## src/rtl/instr_stim_gen_pkg.sv

```systemverilog
// instr_stim_gen_pkg
//   Shared types and helpers for the pseudo-random instruction stream
//   generator: RV32 opcode and FSM state enums, the LFSR feedback mask,
//   opcode selection with enable-mask fallback, and per-format encoders.
package instr_stim_gen_pkg;

  typedef enum logic [6:0] {
    OPCODE_I_TYPE = 7'b0010011,
    OPCODE_R_TYPE = 7'b0110011,
    OPCODE_B_TYPE = 7'b1100011,
    OPCODE_J_TYPE = 7'b1101111
  } opcode_e;

  typedef enum logic [1:0] {
    ST_IDLE = 2'd0,
    ST_RUN  = 2'd1,
    ST_DONE = 2'd2
  } state_e;

  // Index into the opcode enable mask and the counter array.
  typedef enum logic [1:0] {
    SEL_ADDI = 2'd0,
    SEL_ADD  = 2'd1,
    SEL_BEQ  = 2'd2,
    SEL_JAL  = 2'd3
  } sel_e;

  // x^32 + x^22 + x^2 + x + 1, Galois right-shift form.
  localparam logic [31:0] LFSR_MASK = 32'h8020_0003;

  // Raw selector from the LFSR; a disabled opcode falls through to the next
  // enabled one in increasing order, wrapping 3 -> 0. The mask is nonzero,
  // so the loop always finds something.
  function automatic logic [1:0] pick_sel(input logic [1:0] sel,
                                          input logic [3:0] mask);
    logic [1:0] s;
    logic       found;
    pick_sel = sel;
    found    = 1'b0;
    for (int k = 0; k < 4; k++) begin
      s = sel + 2'(k);
      if (!found && mask[s]) begin
        pick_sel = s;
        found    = 1'b1;
      end
    end
  endfunction

  function automatic logic [31:0] enc_i(input logic [11:0] imm,
                                        input logic [4:0]  rs1,
                                        input logic [4:0]  rd);
    enc_i = {imm, rs1, 3'b000, rd, OPCODE_I_TYPE};
  endfunction

  function automatic logic [31:0] enc_r(input logic [4:0] rs2,
                                        input logic [4:0] rs1,
                                        input logic [4:0] rd);
    enc_r = {7'b0000000, rs2, rs1, 3'b000, rd, OPCODE_R_TYPE};
  endfunction

  // off holds byte offset bits [12:1]; bit 0 is always zero.
  function automatic logic [31:0] enc_b(input logic [12:1] off,
                                        input logic [4:0]  rs2,
                                        input logic [4:0]  rs1);
    enc_b = {off[12], off[10:5], rs2, rs1, 3'b000, off[4:1], off[11],
             OPCODE_B_TYPE};
  endfunction

  // off holds byte offset bits [20:1]; bit 0 is always zero.
  function automatic logic [31:0] enc_j(input logic [20:1] off,
                                        input logic [4:0]  rd);
    enc_j = {off[20], off[10:1], off[11], off[19:12], rd, OPCODE_J_TYPE};
  endfunction

endpackage

```

## src/rtl/instr_stim_gen_lfsr32.sv

```systemverilog
// lfsr32
//   32-bit Galois right-shift LFSR with synchronous load of a seed.
//   A zero seed would lock the register, so it is replaced by 1.
// Ports:
//   clk, arst_n : clock, asynchronous active-low reset (state -> seed)
//   load        : reload seed (wins over step)
//   step        : advance one state
//   q           : current state
module lfsr32
  import instr_stim_gen_pkg::*;
#(
  parameter logic [31:0] SEED = 32'h0000_0001
) (
  input  logic        clk,
  input  logic        arst_n,
  input  logic        load,
  input  logic        step,
  output logic [31:0] q
);

  localparam logic [31:0] SEED_EFF = (SEED == 32'd0) ? 32'd1 : SEED;

  logic [31:0] nxt;
  assign nxt = (q >> 1) ^ (q[0] ? LFSR_MASK : 32'd0);

  always_ff @(posedge clk or negedge arst_n) begin
    if (!arst_n)   q <= SEED_EFF;
    else if (load) q <= SEED_EFF;
    else if (step) q <= nxt;
  end

endmodule

```

## src/rtl/instr_stim_gen.sv

```systemverilog
// instr_stim_gen
//   Pseudo-random RV32 ADDI/ADD/BEQ/JAL stream for core self-test. Fields
//   and opcode choice come straight from the registered LFSR, so the
//   presented instruction is stable while the consumer stalls. One
//   instruction per accepted handshake, NUM_INSTR per run, with saturating
//   per-opcode issue counters for comparison against retire statistics.
// Ports:
//   clk, arst_n        : clock, asynchronous active-low reset
//   start              : begin a run from IDLE or DONE
//   abort              : drop back to IDLE (beats start; a same-cycle
//                        accept is still counted)
//   safe_br            : branch/jump offsets limited to 4..16, latched at start
//   instr_valid/ready  : handshake; instruction is 0 when not valid
//   busy, done         : state == RUN, state == DONE
//   cnt_addi..cnt_jal  : instructions issued per opcode
module instr_stim_gen
  import instr_stim_gen_pkg::*;
#(
  parameter int          DATA_WIDTH = 32,
  parameter int          DIR_WIDTH  = 5,
  parameter int          NUM_INSTR  = 100,
  parameter int          CNT_WIDTH  = 16,
  parameter logic [31:0] LFSR_SEED  = 32'h0000_0001,
  parameter logic [3:0]  EN_MASK    = 4'b1111
) (
  input  logic                  clk,
  input  logic                  arst_n,
  input  logic                  start,
  input  logic                  abort,
  input  logic                  safe_br,
  output logic                  instr_valid,
  input  logic                  instr_ready,
  output logic [DATA_WIDTH-1:0] instruction,
  output logic                  busy,
  output logic                  done,
  output logic [CNT_WIDTH-1:0]  cnt_addi,
  output logic [CNT_WIDTH-1:0]  cnt_add,
  output logic [CNT_WIDTH-1:0]  cnt_beq,
  output logic [CNT_WIDTH-1:0]  cnt_jal
);

  localparam int IW = (NUM_INSTR < 2) ? 1 : $clog2(NUM_INSTR);
  localparam logic [IW-1:0] LAST = IW'(NUM_INSTR - 1);

  state_e                         state_q, state_d;
  logic                           load, accept, safe_q;
  logic [31:0]                    lfsr;
  logic [IW-1:0]                  issued_q;
  logic [3:0][CNT_WIDTH-1:0]      cnt_q;
  logic [1:0]                     sel;

  // ---------------------------------------------------------------- LFSR
  lfsr32 #(.SEED(LFSR_SEED)) u_lfsr (
    .clk    (clk),
    .arst_n (arst_n),
    .load   (load),
    .step   (accept),
    .q      (lfsr)
  );

  // ----------------------------------------------------------------- FSM
  assign accept = (state_q == ST_RUN) && instr_ready;

  always_ff @(posedge clk or negedge arst_n) begin
    if (!arst_n) state_q <= ST_IDLE;
    else         state_q <= state_d;
  end

  always_comb begin
    state_d = state_q;
    load    = 1'b0;
    case (state_q)
      ST_IDLE: begin
        if (start && !abort) begin
          state_d = ST_RUN;
          load    = 1'b1;
        end
      end
      ST_RUN: begin
        if (abort)                           state_d = ST_IDLE;
        else if (accept && issued_q == LAST) state_d = ST_DONE;
      end
      ST_DONE: begin
        if (abort) state_d = ST_IDLE;
        else if (start) begin
          state_d = ST_RUN;
          load    = 1'b1;
        end
      end
      default: state_d = ST_IDLE;
    endcase
  end

  // ------------------------------------------------ run bookkeeping
  always_ff @(posedge clk or negedge arst_n) begin
    if (!arst_n) begin
      issued_q <= '0;
      safe_q   <= 1'b0;
    end else if (load) begin
      issued_q <= '0;
      safe_q   <= safe_br;
    end else if (accept && issued_q != LAST) begin
      issued_q <= issued_q + 1'b1;
    end
  end

  // One saturating counter per opcode, indexed by the selector.
  for (genvar g = 0; g < 4; g++) begin : g_cnt
    always_ff @(posedge clk or negedge arst_n) begin
      if (!arst_n)                  cnt_q[g] <= '0;
      else if (load)                cnt_q[g] <= '0;
      else if (accept && sel == 2'(g) && cnt_q[g] != '1)
                                    cnt_q[g] <= cnt_q[g] + 1'b1;
    end
  end

  assign cnt_addi = cnt_q[SEL_ADDI];
  assign cnt_add  = cnt_q[SEL_ADD];
  assign cnt_beq  = cnt_q[SEL_BEQ];
  assign cnt_jal  = cnt_q[SEL_JAL];

  // -------------------------------------------------------------- encoder
  logic [DIR_WIDTH-1:0] rd, rs1, rs2;
  logic [11:0]          imm12;
  logic [2:0]           safe_off;   // offset / 4, i.e. 1..4
  logic [12:1]          b_off;
  logic [20:1]          j_off;
  logic [31:0]          enc;

  assign sel      = pick_sel(lfsr[1:0], EN_MASK);
  assign rd       = lfsr[6:2];
  assign rs1      = lfsr[11:7];
  assign rs2      = lfsr[16:12];
  assign imm12    = lfsr[28:17];
  assign safe_off = {1'b0, lfsr[3:2]} + 3'd1;
  assign b_off    = safe_q ? {8'd0,  safe_off, 1'b0} : lfsr[29:18];
  assign j_off    = safe_q ? {16'd0, safe_off, 1'b0} : lfsr[31:12];

  always_comb begin
    enc = '0;
    case (sel)
      SEL_ADDI: enc = enc_i(imm12, rs1, rd);
      SEL_ADD:  enc = enc_r(rs2, rs1, rd);
      SEL_BEQ:  enc = enc_b(b_off, rs2, rs1);
      default:  enc = enc_j(j_off, rd);
    endcase
  end

  assign busy        = (state_q == ST_RUN);
  assign done        = (state_q == ST_DONE);
  assign instr_valid = busy;
  assign instruction = busy ? DATA_WIDTH'(enc) : '0;

endmodule

```

## config.mk

```make
export PLATFORM = asap7
export DESIGN_NAME = instr_stim_gen
export DESIGN_NICKNAME = d
export VERILOG_FILES = /design/src/rtl/instr_stim_gen_pkg.sv /design/src/rtl/instr_stim_gen_lfsr32.sv /design/src/rtl/instr_stim_gen.sv
export SDC_FILE = /design/constraint.sdc
export NUM_CORES = 1
export LEC_CHECK = 0
export BUFFER_PORTS_ARGS = -buffer_cell BUFx2_ASAP7_75t_R
export CAP_MARGIN = 25
export CORE_ASPECT_RATIO = 1.1
export CORE_UTILIZATION = 58
export CORNER = BC
export DETAILED_ROUTE_END_ITERATION = 6
export MAX_ROUTING_LAYER = M5
export PLACE_DENSITY_LB_ADDON = 0.1
export REMOVE_ABC_BUFFERS = 1
export SETUP_SLACK_MARGIN = 50.0
export SLEW_MARGIN = 20
export SYNTH_ARGS = -nofsm -noshare
export SYNTH_HDL_FRONTEND = slang
export SYNTH_SLANG_ARGS = --single-unit
```

## constraint.sdc

```tcl
# times in ps, capacitances in fF
create_clock -name clk -period 315 [get_ports clk]
set_clock_uncertainty 15 [all_clocks]
set_input_delay 15.75 -clock clk [delete_from_list [all_inputs] [get_ports clk]]
set_output_delay 15.75 -clock clk [all_outputs]
set_load 1 [all_outputs]
```

# Yosys cells after proc, flatten, opt, wreduce, memory -nomap -nowiden
# Index checks and enable logic that the tools add are counted.
dict set report word_totals {
  wordCells 105
  input_bits 6
  register_bits 106
}
dict set report classes {
  add_sub_neg 9
  magnitude_cmp 4
  n_eq_ne 14
  n_bitwise 1
  n_reduce_logical 28
  muxes 41
}
# op n
set ops {}
lappend ops {{$mux W16} 8}
lappend ops {{$mux W32} 4}
lappend ops {{$pmux W32 S3} 1}
lappend ops {{$add A16 B1 Y16 const B} 4}
lappend ops {{$ne A16 B16 Y1 const B} 4}
lappend ops {{$xor A31 B32 Y32} 1}
lappend ops {{$mux W20} 1}
lappend ops {{$mux W2} 8}
lappend ops {{$logic_and A1 B1 Y1} 15}
lappend ops {{$mux W7} 2}
lappend ops {{$lt A2 B3 Y1 const B} 4}
lappend ops {{$mux W12} 1}
lappend ops {{$reduce_bool A2 Y1} 6}
lappend ops {{$mux W1} 10}
lappend ops {{$bmux W1 S2} 4}
lappend ops {{$add A7 B1 Y7 const B} 1}
lappend ops {{$eq A7 B7 Y1 const B} 1}
lappend ops {{$ne A7 B7 Y1 const B} 1}
lappend ops {{$eq A2 B2 Y1 const B} 3}
lappend ops {{$pmux W2 S3} 1}
lappend ops {{$add A2 B2 Y2 const B} 2}
lappend ops {{$eq A2 B1 Y1 const B} 2}
lappend ops {{$logic_not A1 Y1} 4}
lappend ops {{$logic_not A2 Y1} 2}
lappend ops {{other kinds (7)} 7}

# Depth between registers and ports, before layout
# Gate-level depths: netlist of run 1.
dict set report logic_depth {
  word_depth 17
  mapped_depth 8
}

# Cells and area by module
# A second synthesis of run 1 with hierarchy kept.
dict set report unflattened {
  hier_cells 708
  hier_area_um2 94.493
}
# mod area_per_inst_um2 cells_per_inst n_inst
set modules_own_cells {}
lappend modules_own_cells {instr_stim_gen 72.827 564 1}
lappend modules_own_cells {lfsr32 21.666 144 1}

# Worst setup path before layout of run 1
# Ideal clock, no wire load.
dict set report synth_timing {
  path_type {reg2reg}
  from {register cnt_q (netlist bit cnt_addi[2])}
  to {register cnt_q (netlist bit cnt_addi[10])}
  setup_ps 14.7
  path_buffers 2
  path_stages_with_launch 8
  t_arrival_ps 203.4
  setup_slack_ps 81.9
  cell_sequence {DFFASRHQNx1 OR5x1 BUFx6f OR3x2 OAI21x1 BUFx6f OA211x2 AO21x2}
}
dict set report synth_between {
  elab_chain_cells 3
  word_cells_on_any_way 6
}
# element line_no
set synth_rtl {}
lappend synth_rtl {{start, declared} instr_stim_gen.sv:49} ;# logic [3:0][CNT_WIDTH-1:0] cnt_q;
lappend synth_rtl {{start signal, assigned by index} instr_stim_gen.sv:113} ;# cnt_q[g] <= cnt_q[g] + 1'b1;
lappend synth_rtl {{$add A16 B1 Y16 / $ne A16 B16 Y1 (equally long branches)} {instr_stim_gen.sv:113, instr_stim_gen.sv:112}}
lappend synth_rtl {{$mux W16 / $logic_and A1 B1 Y1 (equally long branches)} instr_stim_gen.sv:112} ;# else if (accept && sel == 2'(g) && cnt_q[g] != '1)
lappend synth_rtl {{$mux W16 / $reduce_bool A2 Y1 (equally long branches)} -}
# Several ways; a longest one is shown, not always the timed one. The select of a mux whose other input is x is not followed.
# A chain may end at the register's enable or synchronous reset.

# Worst setup path in the final report of run 1
dict set report layout_timing {
  from {register u_lfsr.q[0]}
  to {output instruction[23]}
}
dict set report layout_between {
  elab_chain_cells 15
  word_cells_on_any_way 28
}
# element line_no
set layout_rtl {}
lappend layout_rtl {{start, declared} instr_stim_gen_lfsr32.sv:18} ;# output logic [31:0] q
lappend layout_rtl {{start signal, assigned} instr_stim_gen_lfsr32.sv:29} ;# else if (step) q <= nxt;
lappend layout_rtl {{parallel branches: the longest is 11 deep, another holds $add A2 B1 Y2} -}
lappend layout_rtl {{$mux W2 (*)} instr_stim_gen_pkg.sv:42} ;# if (!found && mask[s]) begin
lappend layout_rtl {{$eq A2 B2 Y1 (tied with other cells)} instr_stim_gen.sv:141} ;# case (sel)
lappend layout_rtl {{$pmux W32 S3 (*)} instr_stim_gen.sv:141}
lappend layout_rtl {{$mux W32 (*)} instr_stim_gen.sv:152} ;# assign instruction = busy ? DATA_WIDTH'(enc) : '0;
lappend layout_rtl {{end, declared} instr_stim_gen.sv:33} ;# output logic [DATA_WIDTH-1:0] instruction,
# Mark *: on every way between the ends. The select of a mux whose other input is x is not followed.

==> metrics.txt, run 1 <==
full die area=about 210 µm²; Vias per Instance=7.27; share of cells above drive strength 1=around 32%; Slew Limit Fails=0; DR DRC count=0; TritonCTS Buffers=9; Yosys top cell area share=about 45%; Syn Std Cell Area=90.2 µm²; most frequent cells after synthesis=DFFASRHQNx1 (106), INVx1 (91), AND3x1 (42); Relative slew margins=65.1%; max cap viols=0; worst-case vdd ir drop=roughly 3.9 mV; Synth area leaders=DFFASRHQNx1 (45%), OAI22x1 (5.3%), INVx1 (4.4%); Pwr Total=1.08 mW; CTS clk-pin slew, worst paths=23 ps; CP startpoint kind=flip-flop; Fin. Hold Viols=0; design area=between 100 and 150 µm²; DRT M2 WL=between 600 and 700 µm; Post-synth ARST share=100%; fmax=3900 MHz; worst r2r src=cnt_beq[3]; Row Count=48; clk root buf=BUFx4; GRT Total Usage=14.7%; setup TNS=0 ps; CP max stage cell=DFFASRHQNx1; status=completed; Synth area leader=DFFASRHQNx1; max layer used=M5; Initial DRT Pass Iterations=4; Crit Path Class=reg -> out; I/O pin count=around 110; final worst path period share=about 81%; leakage power figure=between 50 and 60 nW; number of global-route vias before repair=approximately 6400; hpwl dp=1380 µm; Yosys Warn Count=1; dpl cell area=103 µm²; Core Area=approximately 150 µm²; Wirelength per Cell=slightly above 2 µm; input/output buffers=104; DR vias=between 6000 and 7000; count of different cell masters after synthesis=40; RSZ-0062 raised after global routing=false; Final Wtd Congestion=about 0.63; Critical Path End Type=output port; flip-flop and latch count after synthesis=~110; area growth from synthesis to layout=19.5%; Crit path required time=about 280 ps; Crit. Startpoint=u_lfsr.q[0]; largest net degree at the start of global routing=40; DR iter-0 viols=approximately 170; fin crit period=approximately 260 ps; M3 WL post-DR=just over 1000 µm; H-tree levels=3; final WL=~1900 µm; Setup-failing EPs final=0; NumNets Final=859; crit-path max FO=12; Max clock buf depth=2; M4 WL post-DR=between 150 and 200 µm; worst slew pin tran=~110 ps; Antenna Nets Post-Route=0; clk sink count=~110; post-synthesis area per instance=about 0.14 µm²; Initial Utilization=between 50% and 60%; Top delay family on crit path=buffers and inverters; pwr dens=10100 nW/µm²; gr ovfl total=0; Clock Latency Late Sink=51 ps; cells along the critical path=BUFx4f, XNOR2x2, INVx1, AO221x1, OA21x2, NOR2x1, BUFx2; Hold Crit Class=in -> async; critical path buffer and inverter count=3; worst path arrival time=roughly 230 ps; first-pass GRT wire length=about 3100 µm; top_reg_cell synth=DFFASRHQNx1; die width=between 10 and 15 µm; CTS tree=done; top-count cell post-synth=DFFASRHQNx1; crit-path max cell delay=47 ps; ant diodes=0; register area share after synthesis=around 45%; Die Height=15.1 µm; Cells after Synth=around 630
==> layout by cell type, fill, tap and decap left out, drive strengths merged, types with 29 or more instances in the layout <==
master,synthesis,final
AND3,42,42
BUF,36,154
OAI22,33,33
OR4,29,29
DFFASRHQN,106,106
TIEHI,1,106
OR3,36,36
NOR2,29,29
INV,91,94
AO21,36,36
==> report_power, final <==
part | total, mW | internal, mW | switching [mW] | leakage [nW]
sequential | 0.415 | 0.357 | 0.0575 | 10.8
clock | 0.318 | 0.142 | 0.176 | 1.63
combinational | 0.352 | 0.155 | 0.197 | 41.3
==> final cells by class <==
type,instances,area (µm²)
Multi-Input combinational cell,397,43.0
Inverter,91,4.02
Sequential cell,106,40.2
Clock inverter,4,0.554
Timing Repair Buffer,142,10.9
Tie cell,106,4.64
Tap cell,96,2.80
Clock buffer,12,1.62
Fill cell,813,45.5
==> registers in the layout, indices dropped and copies added (netlist names) <==
name / cells
issued_q: 7
safe_q: 1
u_lfsr.q: 32
cnt_jal: 16
cnt_beq: 16
cnt_addi: 16
cnt_add: 16
state_q: 2
==> path summary, 6_finish.rpt <==
path                                   end  slack [ps]  cells past startpoint
min reg2reg                    cnt_add[15]          26                      1
min                             cnt_add[0]           5                      5
max reg2reg                     cnt_beq[1]          65                      5
min in group clk                state_q[1]           7                      5
max                        instruction[23]          58                      7
max in group asynchronous      u_lfsr.q[0]         212                      5
==> what timing repair did <==
item                       CTS  global route
pin swaps                    1             0
hold buffers                15             0
hold endpoints to repair    34             0
setup endpoints to repair   30             3
gates resized for setup      4             2
setup buffers               12             1
==> worst min-delay path, cell delays in order <==
cell and delay [ps]:
BUFx2 10, BUFx2 11, BUFx2 11, BUFx2 17, BUFx3 33
==> through the flow <==
| step | hold slack [ps] | util, % | setup WS, ps | std cells |
|---|---|---|---|---|
| floorplan | -25.0 | - | -55.4 | 700 |
| global placement | 18.8 | 67.2 | 52.7 | 910 |
| detailed placement | 19.1 | 67.2 | 47.0 | 910 |
| CTS | 4.11 | 70.2 | 52.9 | 953 |
| global route | 3.85 | 70.3 | 50.6 | 954 |
| finish | 4.53 | 70.3 | 58.3 | 954 |
==> cells by family after synthesis <==
group	share of synthesized area, %
AOI/OAI and AO/OA	20.6
other	0.0485
DFF	44.6
buffers and inverters	7.83
and+or+nand+nor	23.8
xor gates and xnor gates	3.20
==> per-layer routing <==
| metal | up-vias | track usage [%] |
|---|---|---|
| M1 | 2544 | - |
| M2 | 3851 | 25.9 |
| M3 | 451 | 23.5 |
| M4 | 86 | 1.86 |
| M5 | 0 | 3.65 |
| M6 | 0 | - |
| M7 | - | - |
No activity file was read; power rests on OpenSTA's default activity.
==> inputs of run 2 (changes only) <==
Settings changed: CORE_UTILIZATION 58 to 53.
Clock period 315 ps to 215 ps, I/O delays scaled along.
==> run 2 against run 1 <==
  * The run now ends with negative setup slack unresolved
  * Sequential cell count unchanged
  * Largest cell class unchanged
  * Highest routed layer unchanged
  * First-iteration DRC count up 5.3%
  * Die area up 8.1%
==> metrics.txt, run 2 (synthesis results as in run 1) <==
DR DRC count=0; Hold Crit Class=in -> reg; Biggest register=u_lfsr.q; Antenna Nets Post-Route=0; clk sink count=approximately 110; final WL=about 2400 µm; dpl cell area=113 µm²; Slew Limit Fails=0; internal power=approximately 1.3 mW; Crit path required time=around 240 ps; Crit Path Class=reg -> reg; Gate power share=46.5%; fin cells=between 1000 and 1500; dpl ws=-5.14 ps; Clock Latency Late Sink=50 ps; Initial Utilization=between 50% and 60%; H-tree levels=3; fmax=4130 MHz; CTS clk-pin slew, worst paths=approximately 22 ps; final worst path period share=113%; NumNets Final=1070; worst path arrival time=~270 ps; failing checks=negative setup slack; Final Wtd Congestion=~0.67; Setup-failing EPs final=81; setup TNS=-1214 ps; first-pass GRT wire length=3660 µm; gr ovfl total=0; CTS tree=done; Die Height=around 16 µm; GRT Total Usage=between 10% and 20%; worst-case vdd ir drop=~6.3 mV; max cap viols=0; CP startpoint kind=flip-flop; die width=14.4 µm; number of global-route vias before repair=between 7000 and 8000; crit-path max FO=4; Vias per Instance=~6.9; leakage power figure=between 90 and 100 nW; Initial DRT Pass Iterations=4; design area=roughly 130 µm²; most frequent cells in the layout=BUFx3 (218), DFFASRHQNx1 (106), TIEHIx1 (106), BUFx2 (62), BUFx6f (59); Relative slew margins=between 80% and 90%; commonest non-fill, non-tap cell in the layout=BUFx3; TritonCTS Buffers=9; RSZ-0062 raised after global routing=true; largest net degree at the start of global routing=40; Seq pwr share=29.5%; I/O pin count=around 110; part of the power in the clock network=a little under a quarter; Row Count=50; fin crit period=between 200 and 250 ps; full die area=226 µm²; hpwl dp=between 1500 and 2000 µm; area growth from synthesis to layout=49.3%; clk root buf=BUFx4; Wirelength per Cell=between 2 and 2.5 µm; DR iter-0 viols=around 180; Sw Ratio=around 36%; fillers=~730; ant diodes=0; dpl cells=1016; Fin. Hold Viols=0; worst slew pin tran=52.5 ps; max reg flops=32; Core Area=between 150 and 200 µm²; DR vias=between 8000 and 9000; Sw Pwr=between 700 and 800 µW; input/output buffers=approximately 100; Final Worst Setup Slack=-27.4 ps; share of cells above drive strength 1=approximately 52%; pwr dens=14800 nW/µm²; status=complete, but fails checks; Critical Path End Type=flip-flop; Pwr Total=~2 mW; Max clock buf depth=2
run 2: final timing paths:
path                              start           end  slack [ps]  depth (start not counted)
setup / recovery            u_lfsr.q[0]   cnt_add[15]         -27                          8
setup reg to reg            u_lfsr.q[0]   cnt_add[15]         -27                          8
min in group asynchronous        arst_n    state_q[1]           5                          6
hold reg to reg            cnt_addi[15]  cnt_addi[15]          26                          1
max in group asynchronous        arst_n    cnt_beq[0]         137                          7
hold / removal                    abort    state_q[0]           4                          6
run 2: cell type report:
class / count / area, µm² / area share (%)
tie: 106 / 4.64 / 3.44
tap: 100 / 2.92 / 2.17
sequential: 106 / 40.2 / 29.8
inverter: 91 / 5.03 / 3.74
multi-input combinational: 399 / 44.8 / 33.3
clock buffer: 16 / 2.01 / 1.49
timing repair buffer: 351 / 35.0 / 26.0
run 2: metrics by stage:
| step | hold slack [ps] | utilization [%] |
|---|---|---|
| final | 4.28 | 80.6 |
| after global routing | 2.56 | 80.6 |
| after CTS | 0.802 | 76.8 |
| after detailed placement | 7.56 | 67.5 |
| after global placement | 7.59 | 67.5 |
| after floorplan | -30.0 | - |
run 2: power groups by stage:
stage	registers [mW]	clock network [mW]	logic, mW
finish	0.586	0.477	0.924
global route	0.589	0.497	0.950
CTS	0.584	0.474	0.827
detailed placement	0.605	0	0.580
global placement	0.604	0	0.576
floorplan	0.633	0	0.343
run 2: metal layers:
layer / wire, µm / vias to the layer above / GRT usage, %
M7: 0 / - / -
M3: 1260 / 595 / 26.4
M2: 812 / 4450 / 27.5
M4: 230 / 86 / 2.59
M5: 75 / 0 / 3.80
M1: - / 2968 / -
M6: 0 / 0 / -
run 2: what timing repair did:
item,in CTS,in global routing
resized for setup,145,104
cloned,7,1
hold endpoints to repair,119,1
hold buffers,18,1
endpoints found under the setup margin,160,193
setup buffers,71,39
pin swaps,88,60
run 2: critical path, cell delays in order (launching register included):
cell and delay (ps):
DFFASRHQNx1 51, BUFx3 21, BUFx3 14, BUFx6f 12, BUFx6f 12, OR5x1 31, OR5x1 42, OR3x1 26
OAI21x1 6
==> inputs of run 3 (changes only) <==
Settings changed: GPL_TIMING_DRIVEN from default to 0.
==> run 3 against run 2 <==
  * The run still ends with negative setup slack unresolved
  * Register-to-register slack improved by 8 ps
  * Sequential power increased by 0.7%
  * Global-route usage decreased by 0.88 points
  * Wire length decreased by 5.6%
  * Setup slack got worse by 1.4 ps
  * Die area unchanged
  * Largest power group unchanged
==> metrics.txt, run 3 (synthesis results as in run 1) <==
status=complete, but fails checks; failing checks=negative setup slack; CP max stage cell=DFFASRHQNx1; DR vias=between 7000 and 8000; Crit Path Class=reg -> out; Final Wtd Congestion=about 0.6; Biggest register=u_lfsr.q; Fin. Hold Viols=0; fillers=~810; Hold Crit Class=in -> reg; Sequential Area=around 40 µm²; DRT M2 WL=about 770 µm; Clock Latency Late Sink=between 50 and 60 ps; Crit path required time=between 150 and 200 ps; Setup-failing EPs final=90; gr ovfl total=0; full die area=226 µm²; M3 WL post-DR=around 1200 µm; Initial DRT Pass Iterations=4; Critical Path Stages=7; input/output buffers=about 100; final worst path period share=113%; most used cell, CP=INVx1; NumNets Final=between 1000 and 1500; hpwl dp=1370 µm; share of cells above drive strength 1=about 48%; setup TNS=-1013 ps; DR DRC count=0; final WL=between 2000 and 2500 µm; clk root buf=BUFx4; Relative slew margins=between 70% and 80%; number of global-route vias before repair=around 7100; Worst R2R Path Depth=9; Slew Limit Fails=0; area growth from synthesis to layout=42.2%; footprint of the multi-input gates=~45 µm²; critical path buffer and inverter count=4; Max clock buf depth=2; clk sink count=roughly 110; fin crit period=between 200 and 250 ps; H-tree levels=3; CP startpoint kind=flip-flop; max cap viols=0; Final Worst Setup Slack=-28.8 ps; largest net degree at the start of global routing=48; CTS tree=done; CTS clk-pin slew, worst paths=23 ps; final hold slack=1.74 ps; RSZ-0062 raised after global routing=true; Top delay family on crit path=buffers and inverters; Core Area=167 µm²; crit-path max FO=7; dpl cell area=slightly above 100 µm²; crit-path max cell delay=between 40 and 50 ps; DR iter-0 viols=~170; Vias per Instance=~7; worst path arrival time=approximately 220 ps; cells along the critical path=BUFx6f, INVx1, AND2x2, OA21x2, AO221x1, INVx1, BUFx2; Antenna Nets Post-Route=0; die width=about 14 µm; leakage power figure=between 80 and 90 nW; Wirelength per Cell=approximately 2.0 µm; Die Height=~16 µm; worst slew pin tran=91.3 ps; worst-case vdd ir drop=between 5 and 6 mV; M4 WL post-DR=between 200 and 250 µm; design area=between 100 and 150 µm²; most frequent cells in the layout=BUFx3 (158), DFFASRHQNx1 (106), TIEHIx1 (106), BUFx2 (77), INVx1 (57); ant diodes=0; max reg flops=32; I/O pin count=approximately 110; TritonCTS Buffers=9; Initial Utilization=a little over half; hold path cells=6; first-pass GRT wire length=about 3500 µm; Row Count=50; fmax=4100 MHz; commonest non-fill, non-tap cell in the layout=BUFx3; pwr dens=14600 nW/µm²; GRT Total Usage=~15%; fin util=between 70% and 80%; Critical Path End Type=output port
## run 3: cell type report
cell class / count / share of cell area [%]
tie cells: 106 / 3.62
clock inverters: 2 / 0.136
clock buffers: 14 / 1.46
inverters: 91 / 3.60
multi-input cells: 399 / 34.7
repair buffers: 294 / 22.9
well taps: 100 / 2.27
flip-flops and latches: 106 / 31.3
## run 3: worst reg2reg max path: stages, from the launching register on
cell         delay, ps
DFFASRHQNx1         45
BUFx6f              17
BUFx3               17
NOR2x2              15
AND4x2              37
BUFx6f              20
NAND2x2             11
BUFx3               18
OAI21x1              9
AND3x1              18
## run 3: timing repair
| action | in CTS | in global routing |
|---|---|---|
| endpoints found under the setup margin | 148 | 179 |
| hold endpoints to repair | 68 | 0 |
| setup buffers | 120 | 47 |
| resized for setup | 114 | 59 |
| hold buffers | 16 | 0 |
| gates cloned | 4 | 0 |
| pin swaps | 103 | 34 |
## run 3: power by group
part	switching, mW	total [mW]	internal, mW
Clock	0.252	0.479	0.227
Combinational	0.374	0.798	0.424
Sequential	0.0673	0.590	0.523
Total	0.694	1.87	1.17
## run 3: per-layer routing
metal / global-route usage, % / share of wire, % / up-vias
M7: - / 0 / -
M6: - / 0 / 0
M5: 3.12 / 2.6 / 0
M4: 2.50 / 11 / 71
M3: 24.8 / 52 / 582
M2: 26.6 / 34 / 4246
M1: - / - / 2854
## run 3: worst paths after layout
| check | from | end | slack [ps] |
|---|---|---|---|
| worst max-delay path | u_lfsr.q[1] | instruction[10] | -29 |
| worst min-delay path | start | state_q[1] | 2 |
| worst max register to register | u_lfsr.q[1] | cnt_jal[4] | -19 |
| worst min register to register | cnt_addi[15] | cnt_addi[15] | 26 |
| max in group asynchronous | arst_n | u_lfsr.q[0] | 70 |
| min in group asynchronous | arst_n | cnt_add[3] | 7 |
## run 3: through the flow
step                total power [mW]  setup slack [ps]  std cells
finish                          1.87             -28.8       1112
global placement                1.09              -205        904
floorplan                      0.975              -155        700
detailed placement              1.10             -94.1        909
global route                    1.92             -34.1       1112
CTS                             1.78             -29.0       1065
